--- src/rtl/ucode_pkg.sv ---
// Shared constants for the microcode decode sequencer: default widths and phase encoding.
package ucode_pkg;

   localparam int DEF_OP_W   = 4;
   localparam int DEF_FLAG_W = 2;
   localparam int DEF_CW_W   = 13;
   localparam int DEF_DEPTH  = 16;

   typedef enum logic {
      PHASE_FETCH = 1'b0,
      PHASE_EXEC  = 1'b1
   } phase_e;

   // Lookup key is {opcode, flags, phase}.
   function automatic int key_width(input int op_w, input int flag_w);
      return op_w + flag_w + 1;
   endfunction

endpackage

--- src/rtl/ucode_match_table.sv ---
// Combinational ternary match of a key against DEPTH entries; lowest matching index wins.
module ucode_match_table #(
   parameter int K     = 7,
   parameter int DEPTH = 16,
   parameter int IDX_W = $clog2(DEPTH)
) (
   input  logic [K-1:0]     key,
   input  logic [K-1:0]     ent_key  [DEPTH],
   input  logic [K-1:0]     ent_care [DEPTH],
   input  logic [DEPTH-1:0] ent_valid,
   output logic             hit,
   output logic [IDX_W-1:0] idx
);

   logic [DEPTH-1:0] match;

   // A cleared care bit removes that key bit from the comparison.
   always_comb begin
      match = '0;
      for (int i = 0; i < DEPTH; i++) begin
         match[i] = ent_valid[i] && (((key ^ ent_key[i]) & ent_care[i]) == '0);
      end
   end

   // Scanning from the top down lets the lowest matching index overwrite the result last.
   always_comb begin
      hit = 1'b0;
      idx = '0;
      for (int i = DEPTH - 1; i >= 0; i--) begin
         if (match[i]) begin
            hit = 1'b1;
            idx = IDX_W'(i);
         end
      end
   end

endmodule

--- src/rtl/ucode_decode_seq.sv ---
// Two-phase microcode decoder: a writable ternary pattern table maps {instr, flags, phase} to a control word.
// Optional registered miss flag output cw_miss is enabled by defining UCODE_MISS_FLAG_EN.
module ucode_decode_seq
   import ucode_pkg::*;
#(
   parameter int              OP_W       = DEF_OP_W,
   parameter int              FLAG_W     = DEF_FLAG_W,
   parameter int              CW_W       = DEF_CW_W,
   parameter int              DEPTH      = DEF_DEPTH,
   parameter logic [CW_W-1:0] DEFAULT_CW = '0,
   localparam int             K          = OP_W + FLAG_W + 1,
   localparam int             IDX_W      = $clog2(DEPTH)
) (
   input  logic              clk,
   input  logic              rst_n,
   input  logic              en,
   input  logic [OP_W-1:0]   instr,
   input  logic [FLAG_W-1:0] flags,
   input  logic              wr_en,
   input  logic [IDX_W-1:0]  wr_idx,
   input  logic [K-1:0]      wr_key,
   input  logic [K-1:0]      wr_care,
   input  logic [CW_W-1:0]   wr_cw,
`ifdef UCODE_MISS_FLAG_EN
   output logic              cw_miss,
`endif
   output logic [CW_W-1:0]   cw,
   output logic              cw_valid,
   output logic              phase
);

   // en is a single-cycle advance strobe with no back-pressure: each cycle it is high
   // the lookup registers into cw and the phase toggles; cw_valid marks that cycle's result.

   phase_e            state_q;
   phase_e            state_d;

   logic [K-1:0]      key_mem  [DEPTH];
   logic [K-1:0]      care_mem [DEPTH];
   logic [CW_W-1:0]   cw_mem   [DEPTH];
   logic [DEPTH-1:0]  valid_q;

   logic [K-1:0]      lookup_key;
   logic              hit;
   logic [IDX_W-1:0]  hit_idx;
   logic [CW_W-1:0]   lookup_cw;
   logic              miss_q;

   // Phase FSM: state register
   always_ff @(posedge clk) begin
      if (!rst_n) begin
         state_q <= PHASE_FETCH;
      end else begin
         state_q <= state_d;
      end
   end

   // Phase FSM: next state
   always_comb begin
      state_d = state_q;
      if (en) begin
         state_d = (state_q == PHASE_FETCH) ? PHASE_EXEC : PHASE_FETCH;
      end
   end

   // Phase FSM: outputs
   always_comb begin
      phase = (state_q == PHASE_EXEC);
   end

   assign lookup_key = {instr, flags, phase};

   ucode_match_table #(
      .K     (K),
      .DEPTH (DEPTH),
      .IDX_W (IDX_W)
   ) u_match (
      .key       (lookup_key),
      .ent_key   (key_mem),
      .ent_care  (care_mem),
      .ent_valid (valid_q),
      .hit       (hit),
      .idx       (hit_idx)
   );

   assign lookup_cw = hit ? cw_mem[hit_idx] : DEFAULT_CW;

   // Entry payloads are not reset; only the valid bits gate their use.
   always_ff @(posedge clk) begin
      if (rst_n && wr_en) begin
         key_mem[wr_idx]  <= wr_key;
         care_mem[wr_idx] <= wr_care;
         cw_mem[wr_idx]   <= wr_cw;
      end
   end

   always_ff @(posedge clk) begin
      if (!rst_n) begin
         valid_q <= '0;
      end else if (wr_en) begin
         valid_q[wr_idx] <= 1'b1;
      end
   end

   // The lookup above sees pre-write table contents, so a same-cycle write lands one lookup later.
   always_ff @(posedge clk) begin
      if (!rst_n) begin
         cw       <= '0;
         cw_valid <= 1'b0;
         miss_q   <= 1'b0;
      end else begin
         cw_valid <= en;
         if (en) begin
            cw     <= lookup_cw;
            miss_q <= !hit;
         end
      end
   end

`ifdef UCODE_MISS_FLAG_EN
   assign cw_miss = miss_q;
`else
   logic unused_miss;
   assign unused_miss = miss_q;
`endif

endmodule

--- config.mk ---
export PLATFORM = ihp-sg13g2
export DESIGN_NAME = ucode_decode_seq
export DESIGN_NICKNAME = d
export VERILOG_FILES = /design/src/rtl/ucode_pkg.sv /design/src/rtl/ucode_match_table.sv /design/src/rtl/ucode_decode_seq.sv
export SDC_FILE = /design/constraint.sdc
export NUM_CORES = 1
export LEC_CHECK = 0
export BUFFER_PORTS_ARGS = -buffer_cell sg13g2_buf_2
export CAP_MARGIN = 5
export CORE_UTILIZATION = 40
export CTS_CLUSTER_SIZE = 4
export DETAILED_ROUTE_END_ITERATION = 10
export GPL_TIMING_DRIVEN = 0
export MAX_ROUTING_LAYER = Metal4
export PLACE_DENSITY = 0.59
export SLEW_MARGIN = 10
export SYNTH_ARGS = -nofsm -noshare
export SYNTH_HDL_FRONTEND = slang
export SYNTH_HIERARCHICAL = 1
export SYNTH_SLANG_ARGS = --single-unit
--- constraint.sdc ---
create_clock -name clk -period 4.1 [get_ports clk]
set_input_delay 0.615 -clock clk [delete_from_list [all_inputs] [get_ports clk]]
set_output_delay 0.615 -clock clk [all_outputs]
set_load 0.05 [all_outputs]
==> results of run 1 <==
stage by stage:
| stage | setup TNS, ns | setup slack [ns] | instance area (um^2) | utilization, % | power [W] |
|---|---|---|---|---|---|
| after floorplan | 0 | 1.781 | 42250 | - | 0.008476 |
| after global placement | 0 | 0.9016 | 42420 | 43.93 | 0.008786 |
| after detailed placement | -0.04649 | -0.04649 | 43150 | 44.68 | 0.008873 |
| after CTS | 0 | 0.3927 | 51180 | 53.00 | 0.01722 |
| after global routing | 0 | 0.1539 | 51180 | 53.00 | 0.01762 |
| final | 0 | 0.4322 | 51180 | 53.00 | 0.01719 |
sequential cells by signal, indices dropped and copies added, names as in the netlist:
signal    count
care_mem    112
cw           13
cw_mem      208
cw_valid      1
key_mem     112
phase         1
valid_q      16
metal layers:
metal,up-vias,part of all wire [%],wire [um]
Metal3,137,44,37050
Metal2,6130,55,46010
Metal4,0,1.4,1155
Metal5,-,0,0
Metal1,6724,-,-
power groups by stage:
| stage | clock network (W) | logic, W | registers (W) |
|---|---|---|---|
| detailed placement | 0 | 0.00133 | 0.00755 |
| global route | 0.00860 | 0.00146 | 0.00757 |
| finish | 0.00834 | 0.00134 | 0.00751 |
| floorplan | 0 | 0.00102 | 0.00746 |
| global placement | 0 | 0.00127 | 0.00752 |
| CTS | 0.00837 | 0.00134 | 0.00751 |
cell type report:
cell class / instances / area (um^2) / area share (%)
multi-input cells: 833 / 13890 / 27.14
flip-flops and latches: 463 / 22680 / 44.32
clock inverters: 1 / 5.443 / 0.01064
plain buffers: 144 / 2199 / 4.297
tie cells: 463 / 3360 / 6.566
repair buffers: 119 / 898.1 / 1.755
clock buffers: 177 / 8029 / 15.69
inverters: 21 / 114.3 / 0.2233
worst reg2reg max path, stage by stage, from the launching register on:
cell	delay, ns
dfrbpq_1	0.21
buf_8	0.12
buf_8	0.09
buf_1	0.30
xor2_1	0.14
a21oi_1	0.13
and4_1	0.20
nor2_1	0.05
a21oi_1	0.13
nor3_1	0.06
o21ai_1	0.16
buf_1	0.15
buf_2	0.15
buf_1	0.32
buf_2	0.21
buf_1	0.37
mux4_1	0.24
a22oi_1	0.19
nand3_1	0.11
cells in the mapped netlist:
cell type and number:
nand2_1 30, or3_1 2, buf_4 14, nor2_1 17, inv_1 21, tiehi 1
a22oi_1 65, mux2_1 447, nand2b_1 9, buf_8 49, buf_1 62, nand4_1 17
a21o_1 19, nand3_1 13, buf_16 6, nor4_1 1, nor3_2 4, dfrbpq_1 463
buf_2 13, a21oi_2 2, xor2_1 113, nor2b_1 4, a221oi_1 3, and4_1 3
and2_1 7, nor3_1 4, a21oi_1 18, mux4_1 50, o21ai_1 5
cell usage in the layout, fill, tap and decap left out, drive strengths merged:
master / synthesis / routed
a21o: 19 / 19
a21oi: 20 / 20
a221oi: 3 / 3
a22oi: 65 / 65
and2: 7 / 7
and4: 3 / 3
buf: 144 / 440
dfrbpq: 463 / 463
inv: 21 / 22
mux2: 447 / 447
mux4: 50 / 50
nand2: 30 / 30
nand2b: 9 / 9
nand3: 13 / 13
nand4: 17 / 17
nor2: 17 / 17
nor2b: 4 / 4
nor3: 8 / 8
nor4: 1 / 1
o21ai: 5 / 5
or3: 2 / 2
tiehi: 1 / 463
xor2: 113 / 113
kinds of logic after synthesis:
kind of cell / after synthesis / share of synthesized area [%]
compound gates: 112 / 3.157
xor+xnor: 113 / 4.217
buf+inv: 165 / 5.948
flops: 463 / 58.32
mux: 497 / 25.75
other cells: 1 / 0.01866
simple gates: 111 / 2.589
worst min-delay path by stage:
stage                   to  slack, ns  cells after the start         from
6_report             cw[1]       0.30                      2        cw[1]
5_1_grt         valid_q[9]       0.32                      1   valid_q[9]
4_1_cts              cw[1]       0.30                      2        cw[1]
3_5_place_dp         cw[1]       0.30                      2        cw[1]
3_3_place_gp         cw[8]       0.29                      2        cw[8]
2_1_floorplan  valid_q[11]       0.29                      1  valid_q[11]
==> impl_metrics.json, run 1 <==
{
  "status": "complete, but fails checks",
  "violations": "max-fanout violations",
  "critPathMaxStageDelay_ns": 0.37,
  "r2r-end": "cw[8]",
  "synth_area_per_cell_um2": 26.60,
  "dr.first_iter.drc_count": 567,
  "die_w_um": 346.8,
  "cp_num_buf_inv": 8,
  "cts_resized": 0,
  "port_buffers": 19,
  "p_per_area_mw_per_mm2": 335.8,
  "synthTopCellsByArea": "dfrbpq_1 58%, mux2_1 21%, mux4_1 4.9%, xor2_1 4.2%, buf_8 3.0%",
  "synth_top_cell_by_area": "dfrbpq_1",
  "syn_inst": 1462,
  "clockBufferDepth": 4,
  "drv_cap": 0,
  "antennaDiodeCount": 0,
  "hp-class": "flop to flop",
  "path_depth": 17,
  "wl_um": 84210,
  "use_metal3_pct": 14.65,
  "crit_family": "buffers and inverters",
  "start_util_pct": 40.28,
  "p_leak_nw": 3322,
  "endpoint": "cw[8]",
  "numCtsBuffers": 165,
  "post-route-period-util_pct": 89.46,
  "metal2_usage_pct": 22.70,
  "fin_skew_ns": 0.009919,
  "grt_usage_pct": 12.64,
  "rr_startpoint": "phase",
  "slew_viol_final": 0,
  "hold_violations": 0,
  "clkPwrFrac_pct": 48.5,
  "path_class": "input port to flop",
  "relSlewSlack_pct": 79.39,
  "whs_ns": 0.2990,
  "rsz0062_at_grt": "false",
  "critPathLaunchType": "input port",
  "dr_total_vias": 12990,
  "grt_util_metal4_pct": 0.04901,
  "setup_viol": 0,
  "worstSkewPairLatency_ns": 0.38,
  "worstPathArrival_ns": 3.91,
  "hold_buffers": 0,
  "nWellTaps": 0,
  "dr.pass1.iters": 4,
  "ys_ff_latch": 463,
  "clock-root-buffer": "buf_16",
  "yosys.area.top_type_share_pct": 58.32,
  "fin_crit_ns": 3.668,
  "nFillCells": 4877,
  "crit_chain": "buf_8 > buf_8 > buf_1 > xor2_1 > a22oi_1 > nand4_1 > nand2_1 > o21ai_1 > o21ai_1 > buf_1 > buf_2 > buf_1 > buf_2 > buf_1 > mux4_1 > a22oi_1 > nand3_1",
  "core_area_mm2": 0.09656,
  "drv_fanout": 1,
  "ant_nets": 0,
  "crit_top_cell": "buf_1",
  "dp.cells": 2043,
  "die_h_um": 346.8,
  "ys_seq_area_share_pct": 58.32,
  "r2r_slack_ns": 0.61,
  "rr_worst_depth": 18,
  "layout.nets": 2251,
  "grt_pass1_wl_um": 121700,
  "ys_warn_count": 4,
  "crit_required_ns": 4.34,
  "fmax_mhz": 272.6,
  "postCtsSetupBuffers": 0,
  "dieArea_mm2": 0.1203,
  "via_per_inst": 5.849,
  "route.detailed.drc": 0,
  "drive_gt1_share_pct": 12.79,
  "fin_cells": 2221,
  "grt_pass1_vias": 14440,
  "wire_per_inst_um": 37.92,
  "cp_max_fo": 8,
  "grt.busiest_layer": "Metal2",
  "antenna_found_initial": 0,
  "power.share.sequential_pct": 43.7,
  "p_int_w": 0.01425,
  "grt_overflow_total": 0,
  "yosysUniqueCellTypes": 29,
  "path_clk_slew_ns": 0.02,
  "cts.htree.levels": 5,
  "place_congestion": 0.5681,
  "cp-startpoint": "instr[3]",
  "power.switching_w": 0.002936,
  "cts_num_sinks": 463,
  "crit_slowest_cell": "buf_1",
  "dpl.hpwl_um": 64470,
  "peakVddDrop_v": 0.003587,
  "pwr-share-comb_pct": 7.8,
  "io_pins": 56,
  "cp-end-kind": "flop",
  "areaGrowthSynthToFinish_pct": 31.59,
  "worst_slew_pin_slew_ns": 0.5168,
  "swShare_pct": 17.08,
  "cts_tree": "done",
  "rows": 82,
  "grt_max_degree": 17,
  "syn_area_mm2": 0.03890
}
Note: power is estimated with default switching activity, not from simulation.
==> run 2, diff against run 1 <==
--- a/config.mk
+++ b/config.mk
@@ -5,6 +5,7 @@
 export SDC_FILE = /design/constraint.sdc
 export NUM_CORES = 1
 export LEC_CHECK = 0
+export ABC_AREA = 1
 export BUFFER_PORTS_ARGS = -buffer_cell sg13g2_buf_2
 export CAP_MARGIN = 5
 export CORE_UTILIZATION = 40
@@ -13,6 +14,7 @@
 export GPL_TIMING_DRIVEN = 0
 export MAX_ROUTING_LAYER = Metal4
 export PLACE_DENSITY = 0.59
+export RECOVER_POWER = 100
 export SLEW_MARGIN = 10
 export SYNTH_ARGS = -nofsm -noshare
 export SYNTH_HDL_FRONTEND = slang
==> run 2 against run 1 <==
Cell area increased by 5.1%; area after synthesis increased by 6.9%; first-iteration DRC count up 110%; largest power group unchanged; the run still ends with max-fanout violations unresolved; global-route usage grew 3.5 points; critical path type unchanged; clock skew rose by 0.0061 ns; hold slack got worse by 0.016 ns.
==> impl_metrics.json, run 2 <==
{
  "status": "complete, but fails checks",
  "violations": "max-fanout violations",
  "most-common-layout-cells": "658 x nand2_1, 498 x o21ai_1, 463 x dfrbpq_1, 463 x tiehi, 313 x buf_1",
  "crit_required_ns": 4.37,
  "synth_area_per_cell_um2": 16.49,
  "worst_slew_pin_slew_ns": 0.4594,
  "rsz0062_at_grt": "false",
  "final_area_mm2": 0.05377,
  "dr_total_vias": 19750,
  "yosys.area.top_type_share_pct": 54.57,
  "power.share.sequential_pct": 42.7,
  "dr.first_iter.drc_count": 1173,
  "antennaDiodeCount": 0,
  "grt_pass1_vias": 20350,
  "ys_seq_area_share_pct": 54.57,
  "clock-root-buffer": "buf_16",
  "port_buffers": 49,
  "areaGrowthSynthToFinish_pct": 29.36,
  "synth_top_cell_by_area": "dfrbpq_1",
  "clkPwrFrac_pct": 48.0,
  "dpl.hpwl_um": 88410,
  "worstSkewPairLatency_ns": 0.40,
  "wire_per_inst_um": 33.66,
  "cp_max_fo": 8,
  "dieArea_mm2": 0.1277,
  "synthTopCellsByArea": "dfrbpq_1 55%, nand2_1 11%, o21ai_1 11%, buf_8 4.1%, nand3_1 3.0%",
  "drv_cap": 0,
  "grt_overflow_total": 0,
  "grt_max_degree": 17,
  "via_per_inst": 5.808,
  "ys_warn_count": 4,
  "critPathLaunchType": "input port",
  "synth_most_common_cell": "nand2_1",
  "ys_ff_latch": 463,
  "dpl_worst_slack_ns": -0.8850,
  "slew_viol_final": 0,
  "setup_viol": 0,
  "dr.pass1.iters": 7,
  "post-route-period-util_pct": 97.09,
  "syn_area_mm2": 0.04156,
  "peakVddDrop_v": 0.01243,
  "dp.cells": 3217,
  "placed_cell_area_mm2": 0.04671,
  "path_class": "input port to flop",
  "fmax_mhz": 251.2,
  "yosysUniqueCellTypes": 31,
  "io_pins": 56,
  "hold_buffers": 0,
  "numCtsBuffers": 165,
  "cts_num_sinks": 463,
  "clockBufferDepth": 4,
  "reg.largest.list": "cw_mem: 208 flops, care_mem: 112 flops, key_mem: 112 flops",
  "fin_ws_ns": 0.1195,
  "hp-class": "flop to flop",
  "swShare_pct": 19.64,
  "nWellTaps": 0,
  "wl_um": 114500,
  "synth_common_cells": "652 x nand2_1, 498 x o21ai_1, 463 x dfrbpq_1",
  "drv_fanout": 1,
  "core_area_mm2": 0.1023,
  "cts.htree.levels": 5,
  "power.switching_w": 0.003433,
  "pwr-share-comb_pct": 9.3,
  "grt_usage_pct": 16.09,
  "hold_violations": 0,
  "relSlewSlack_pct": 81.68,
  "die_h_um": 357.3,
  "grt_pass1_wl_um": 164200,
  "p_per_area_mw_per_mm2": 325.1,
  "die_w_um": 357.3,
  "syn_inst": 2520,
  "path_clk_slew_ns": 0.02,
  "ant_nets": 0,
  "antenna_found_initial": 0,
  "largest_reg_flops": 208,
  "route.detailed.drc": 0,
  "worstPathArrival_ns": 4.25,
  "cts_tree": "done",
  "ys.flop_type": "dfrbpq_1",
  "fin_crit_ns": 3.980,
  "fin_cells": 3401,
  "start_util_pct": 40.64,
  "rows": 84,
  "finalPower_w": 0.01748,
  "drive_gt1_share_pct": 10.32,
  "nFillCells": 5742,
  "cp-end-kind": "flop",
  "top_register": "cw_mem",
  "layout.nets": 3431,
  "fin_skew_ns": 0.01601,
  "p_leak_nw": 3423,
  "p_int_w": 0.01404,
  "place_congestion": 0.6015,
  "whs_ns": 0.2833,
  "mostFrequentLayoutCell": "nand2_1"
}
## run 2: final timing paths
check / start / endpoint / slack, ns / cells after the start
worst min register to register: cw_mem[13][2] / cw_mem[13][2] / 0.28 / 2
worst max-delay path: instr[0] / cw[9] / 0.12 / 26
worst max register to register: phase / cw[1] / 0.19 / 27
worst min-delay path: cw_mem[13][2] / cw_mem[13][2] / 0.28 / 2
## run 2: kinds of logic (layout without fill, tap and decap cells)
logic type	count (synthesis)	after routing	synth area share (%)
flip-flops	463	463	54.57
buffers and inverters	361	780	10.11
AND/OR/NAND/NOR	1015	1015	19.53
other	1	463	0.01746
AO/OA/AOI/OAI	625	625	13.85
XOR/XNOR	55	55	1.921
## run 2: per-stage QoR
step / util (%) / setup TNS, ns
2_1_floorplan: - / 0
3_3_place_gp: 44.35 / 0
3_5_place_dp: 45.67 / -10.03
4_1_cts: 53.59 / 0
5_1_grt: 52.57 / 0
6_report: 52.57 / 0
## run 2: layout make-up
class / count / area [um^2] / area share [%]
Sequential cell: 463 / 22680 / 42.19
Clock inverter: 1 / 5.443 / 0.01012
Timing Repair Buffer: 241 / 1854 / 3.449
Clock buffer: 177 / 8029 / 14.93
Multi-Input combinational cell: 1695 / 14640 / 27.23
Buffer: 190 / 2241 / 4.168
Inverter: 171 / 952.6 / 1.772
Tie cell: 463 / 3360 / 6.250
## run 2: power by group through the flow
| stage | Combinational (W) | Clock, W | Sequential [W] |
|---|---|---|---|
| 2_1_floorplan | 0.00109 | 0 | 0.00741 |
| 3_3_place_gp | 0.00149 | 0 | 0.00747 |
| 3_5_place_dp | 0.00160 | 0 | 0.00749 |
| 4_1_cts | 0.00161 | 0.00839 | 0.00746 |
| 5_1_grt | 0.00180 | 0.00861 | 0.00751 |
| 6_report | 0.00163 | 0.00839 | 0.00746 |
## run 2: repair_timing
item	in CTS	in global routing
setup buffers	4	2
resized for setup	8	2
setup endpoints to repair	13	13
pin swaps	2	1
## run 2: metal layers
layer / GRT usage [%] / wire length, um / up-vias / part of all wire (%)
Metal1: - / - / 9886 / -
Metal4: 0.7890 / 5341 / 0 / 4.7
Metal3: 20.70 / 56110 / 553 / 49
Metal2: 25.63 / 53030 / 9315 / 46
Metal5: - / 0 / - / 0
## run 2: critical path: stages
cell     delay [ns]
buf_16         0.05
buf_1          0.29
buf_4          0.22
buf_1          0.36
xor2_1         0.17
a22oi_1        0.11
nand4_1        0.26
nand2_2        0.12
nand2_2        0.06
nand2_2        0.04
nand2_2        0.05
nand2_2        0.03
nand2_2        0.05
nand2_2        0.04
a21oi_2        0.11
inv_2          0.07
buf_8          0.08
buf_1          0.25
buf_4          0.20
buf_1          0.32
nand3_1        0.21
nand3_1        0.16
nand3_1        0.12
nand2_1        0.12
nand2_2        0.07
a21oi_2        0.06
==> run 3, diff against run 2 <==
--- a/config.mk
+++ b/config.mk
@@ -8,12 +8,13 @@
 export ABC_AREA = 1
 export BUFFER_PORTS_ARGS = -buffer_cell sg13g2_buf_2
 export CAP_MARGIN = 5
-export CORE_UTILIZATION = 40
+export CORE_UTILIZATION = 45
 export CTS_CLUSTER_SIZE = 4
 export DETAILED_ROUTE_END_ITERATION = 10
 export GPL_TIMING_DRIVEN = 0
+export HOLD_SLACK_MARGIN = 0.02
 export MAX_ROUTING_LAYER = Metal4
-export PLACE_DENSITY = 0.59
+export PLACE_DENSITY = 0.65
 export RECOVER_POWER = 100
 export SLEW_MARGIN = 10
 export SYNTH_ARGS = -nofsm -noshare
==> run 3 against run 2 <==
The run still ends with max-fanout violations unresolved; via count is 0.57% higher; non-clock buffer count is 4 lower; highest routed layer unchanged; largest power group unchanged; cell area hardly changed; cell count is 0.12% lower; sequential cell count stayed put; global-route usage is 1.2 points higher; register-to-register slack better by 0.03 ns; fmax is 0.76% higher; sequential power hardly changed; hold slack better by 0.0025 ns; power is 0.19% lower; clock power hardly changed.
==> impl_metrics.json, run 3 (synthesis results as in run 2) <==
{
  "status": "complete, but fails checks",
  "violations": "max-fanout violations",
  "dieArea_mm2": 0.1149,
  "cts_num_sinks": 463,
  "power.switching_w": 0.003402,
  "hold_path_end": "cw_mem[10][6]",
  "post-route-period-util_pct": 96.35,
  "start_util_pct": 45.31,
  "worstPathArrival_ns": 4.22,
  "nWellTaps": 0,
  "clkPwrFrac_pct": 48.0,
  "power.share.sequential_pct": 42.8,
  "hold_violations": 0,
  "slew_viol_final": 0,
  "critPathLaunchType": "input port",
  "fin_ws_ns": 0.1497,
  "antennaDiodeCount": 0,
  "pwr-share-comb_pct": 9.2,
  "rr_startpoint": "phase",
  "cp-end-kind": "flop",
  "crit_slowest_cell": "nand4_1",
  "wl_um": 110900,
  "core_area_mm2": 0.09174,
  "cp_max_fo": 8,
  "clockBufferDepth": 4,
  "grt_pass1_vias": 19940,
  "ant_nets": 0,
  "path_clk_slew_ns": 0.02,
  "io_pins": 56,
  "grt_max_degree": 17,
  "worst_slew_pin_slew_ns": 0.3995,
  "path_class": "input port to flop",
  "port_buffers": 49,
  "cts.htree.levels": 5,
  "largest_reg_flops": 208,
  "hold_buffers": 0,
  "dpl_worst_slack_ns": -0.8560,
  "grt_overflow_total": 0,
  "top_register": "cw_mem",
  "drive_gt1_share_pct": 10.19,
  "critPathMaxStageDelay_ns": 0.24,
  "hp-class": "flop to flop",
  "grt_usage_pct": 17.28,
  "final_core_util_pct": 58.55,
  "mostFrequentLayoutCell": "nand2_1",
  "r2r_slack_ns": 0.22,
  "cts_tree": "done",
  "die_w_um": 338.9,
  "finalPower_w": 0.01745,
  "reg.largest.list": "cw_mem: 208 flops, care_mem: 112 flops, key_mem: 112 flops",
  "layout.nets": 3427,
  "setup_viol": 0,
  "p_int_w": 0.01404,
  "fin_skew_ns": 0.007959,
  "dr.pass1.iters": 5,
  "grt_pass1_wl_um": 160500,
  "place_congestion": 0.6154,
  "via_per_inst": 5.848,
  "p_leak_nw": 2781,
  "peakVddDrop_v": 0.007106,
  "areaGrowthSynthToFinish_pct": 29.24,
  "antenna_found_initial": 0,
  "clock-root-buffer": "buf_16",
  "dpl.hpwl_um": 85710,
  "wire_per_inst_um": 32.65,
  "swShare_pct": 19.50,
  "drv_cap": 0,
  "most-common-layout-cells": "660 x nand2_1, 498 x o21ai_1, 463 x dfrbpq_1, 463 x tiehi, 309 x buf_1",
  "min_from": "cw_mem[10][6]",
  "relSlewSlack_pct": 84.07,
  "numCtsBuffers": 165,
  "r2r-end": "cw[9]",
  "route.detailed.drc": 0,
  "rr_worst_depth": 26,
  "drv_fanout": 1,
  "fmax_mhz": 253.1,
  "rsz0062_at_grt": "false",
  "p_per_area_mw_per_mm2": 324.8,
  "rows": 80,
  "fin_crit_ns": 3.950,
  "crit_required_ns": 4.37,
  "dr_total_vias": 19870,
  "whs_path_depth": 2,
  "dr.first_iter.drc_count": 1346,
  "die_h_um": 338.9,
  "worstSkewPairLatency_ns": 0.40
}
[run 3: cell types whose count changed in the layout (fill, tap and decap cells not counted), sizes merged]
cell,before,now
buf,601,595
dlygate4sd2,5,8
dlygate4sd3,2,1
[run 3: how the worst max path moves through the flow]
stage | from | end | slack [ns]
3_5_place_dp | instr[1] | cw[0] | -0.86
5_1_grt | instr[1] | cw[1] | 0.008
3_3_place_gp | instr[1] | cw[1] | 0.89
6_report | instr[3] | cw[9] | 0.15
2_1_floorplan | instr[2] | cw[4] | 1.81
4_1_cts | instr[1] | cw[1] | 0.02
[run 3: power groups by stage]
| stage | clock network, W | logic [W] | registers [W] |
|---|---|---|---|
| after detailed placement | 0 | 0.00158 | 0.00749 |
| after CTS | 0.00836 | 0.00159 | 0.00746 |
| after floorplan | 0 | 0.00109 | 0.00741 |
| after global placement | 0 | 0.00147 | 0.00747 |
| after global routing | 0.00860 | 0.00178 | 0.00752 |
| final | 0.00837 | 0.00161 | 0.00747 |
[run 3: cell type report]
class,count,area [um^2]
Fill cell,4827,38020
Inverter,171,952.6
Clock inverter,1,5.443
Multi-Input combinational cell,1695,14630
Timing Repair Buffer,237,1796
Tie cell,463,3360
Clock buffer,177,8029
Sequential cell,463,22680
Buffer,190,2259
[run 3: metrics by stage]
step                      std cells  setup TNS [ns]  instance area [um^2]  hold WS [ns]
final                          3397               0                 53720        0.2859
after CTS                      3397               0                 54780        0.2848
after floorplan                2982               0                 44920        0.2645
after detailed placement       3217          -10.09                 46710        0.2786
after global routing           3397               0                 53720        0.2959
after global placement         3031               0                 45360        0.2751
[run 3: routing by layer]
layer	share of wire (%)	wire length (um)	vias up	GRT usage, %
Metal1	-	-	9871	-
Metal2	48	52820	9246	29.22
Metal3	47	51960	750	21.16
Metal4	5.5	6118	0	0.4473
Metal5	0	0	-	-
[run 3: repair_timing]
action / in CTS / in global routing
pin swaps: 1 / 1
setup endpoints to repair: 13 / 13
setup buffers: 2 / 0
resized for setup: 6 / 5
[run 3: worst max-delay path, delay by kind of cell]
family	cells	cell delay, ns
compound gates	4	0.52
buf+inv	14	1.96
simple gates	9	1.12
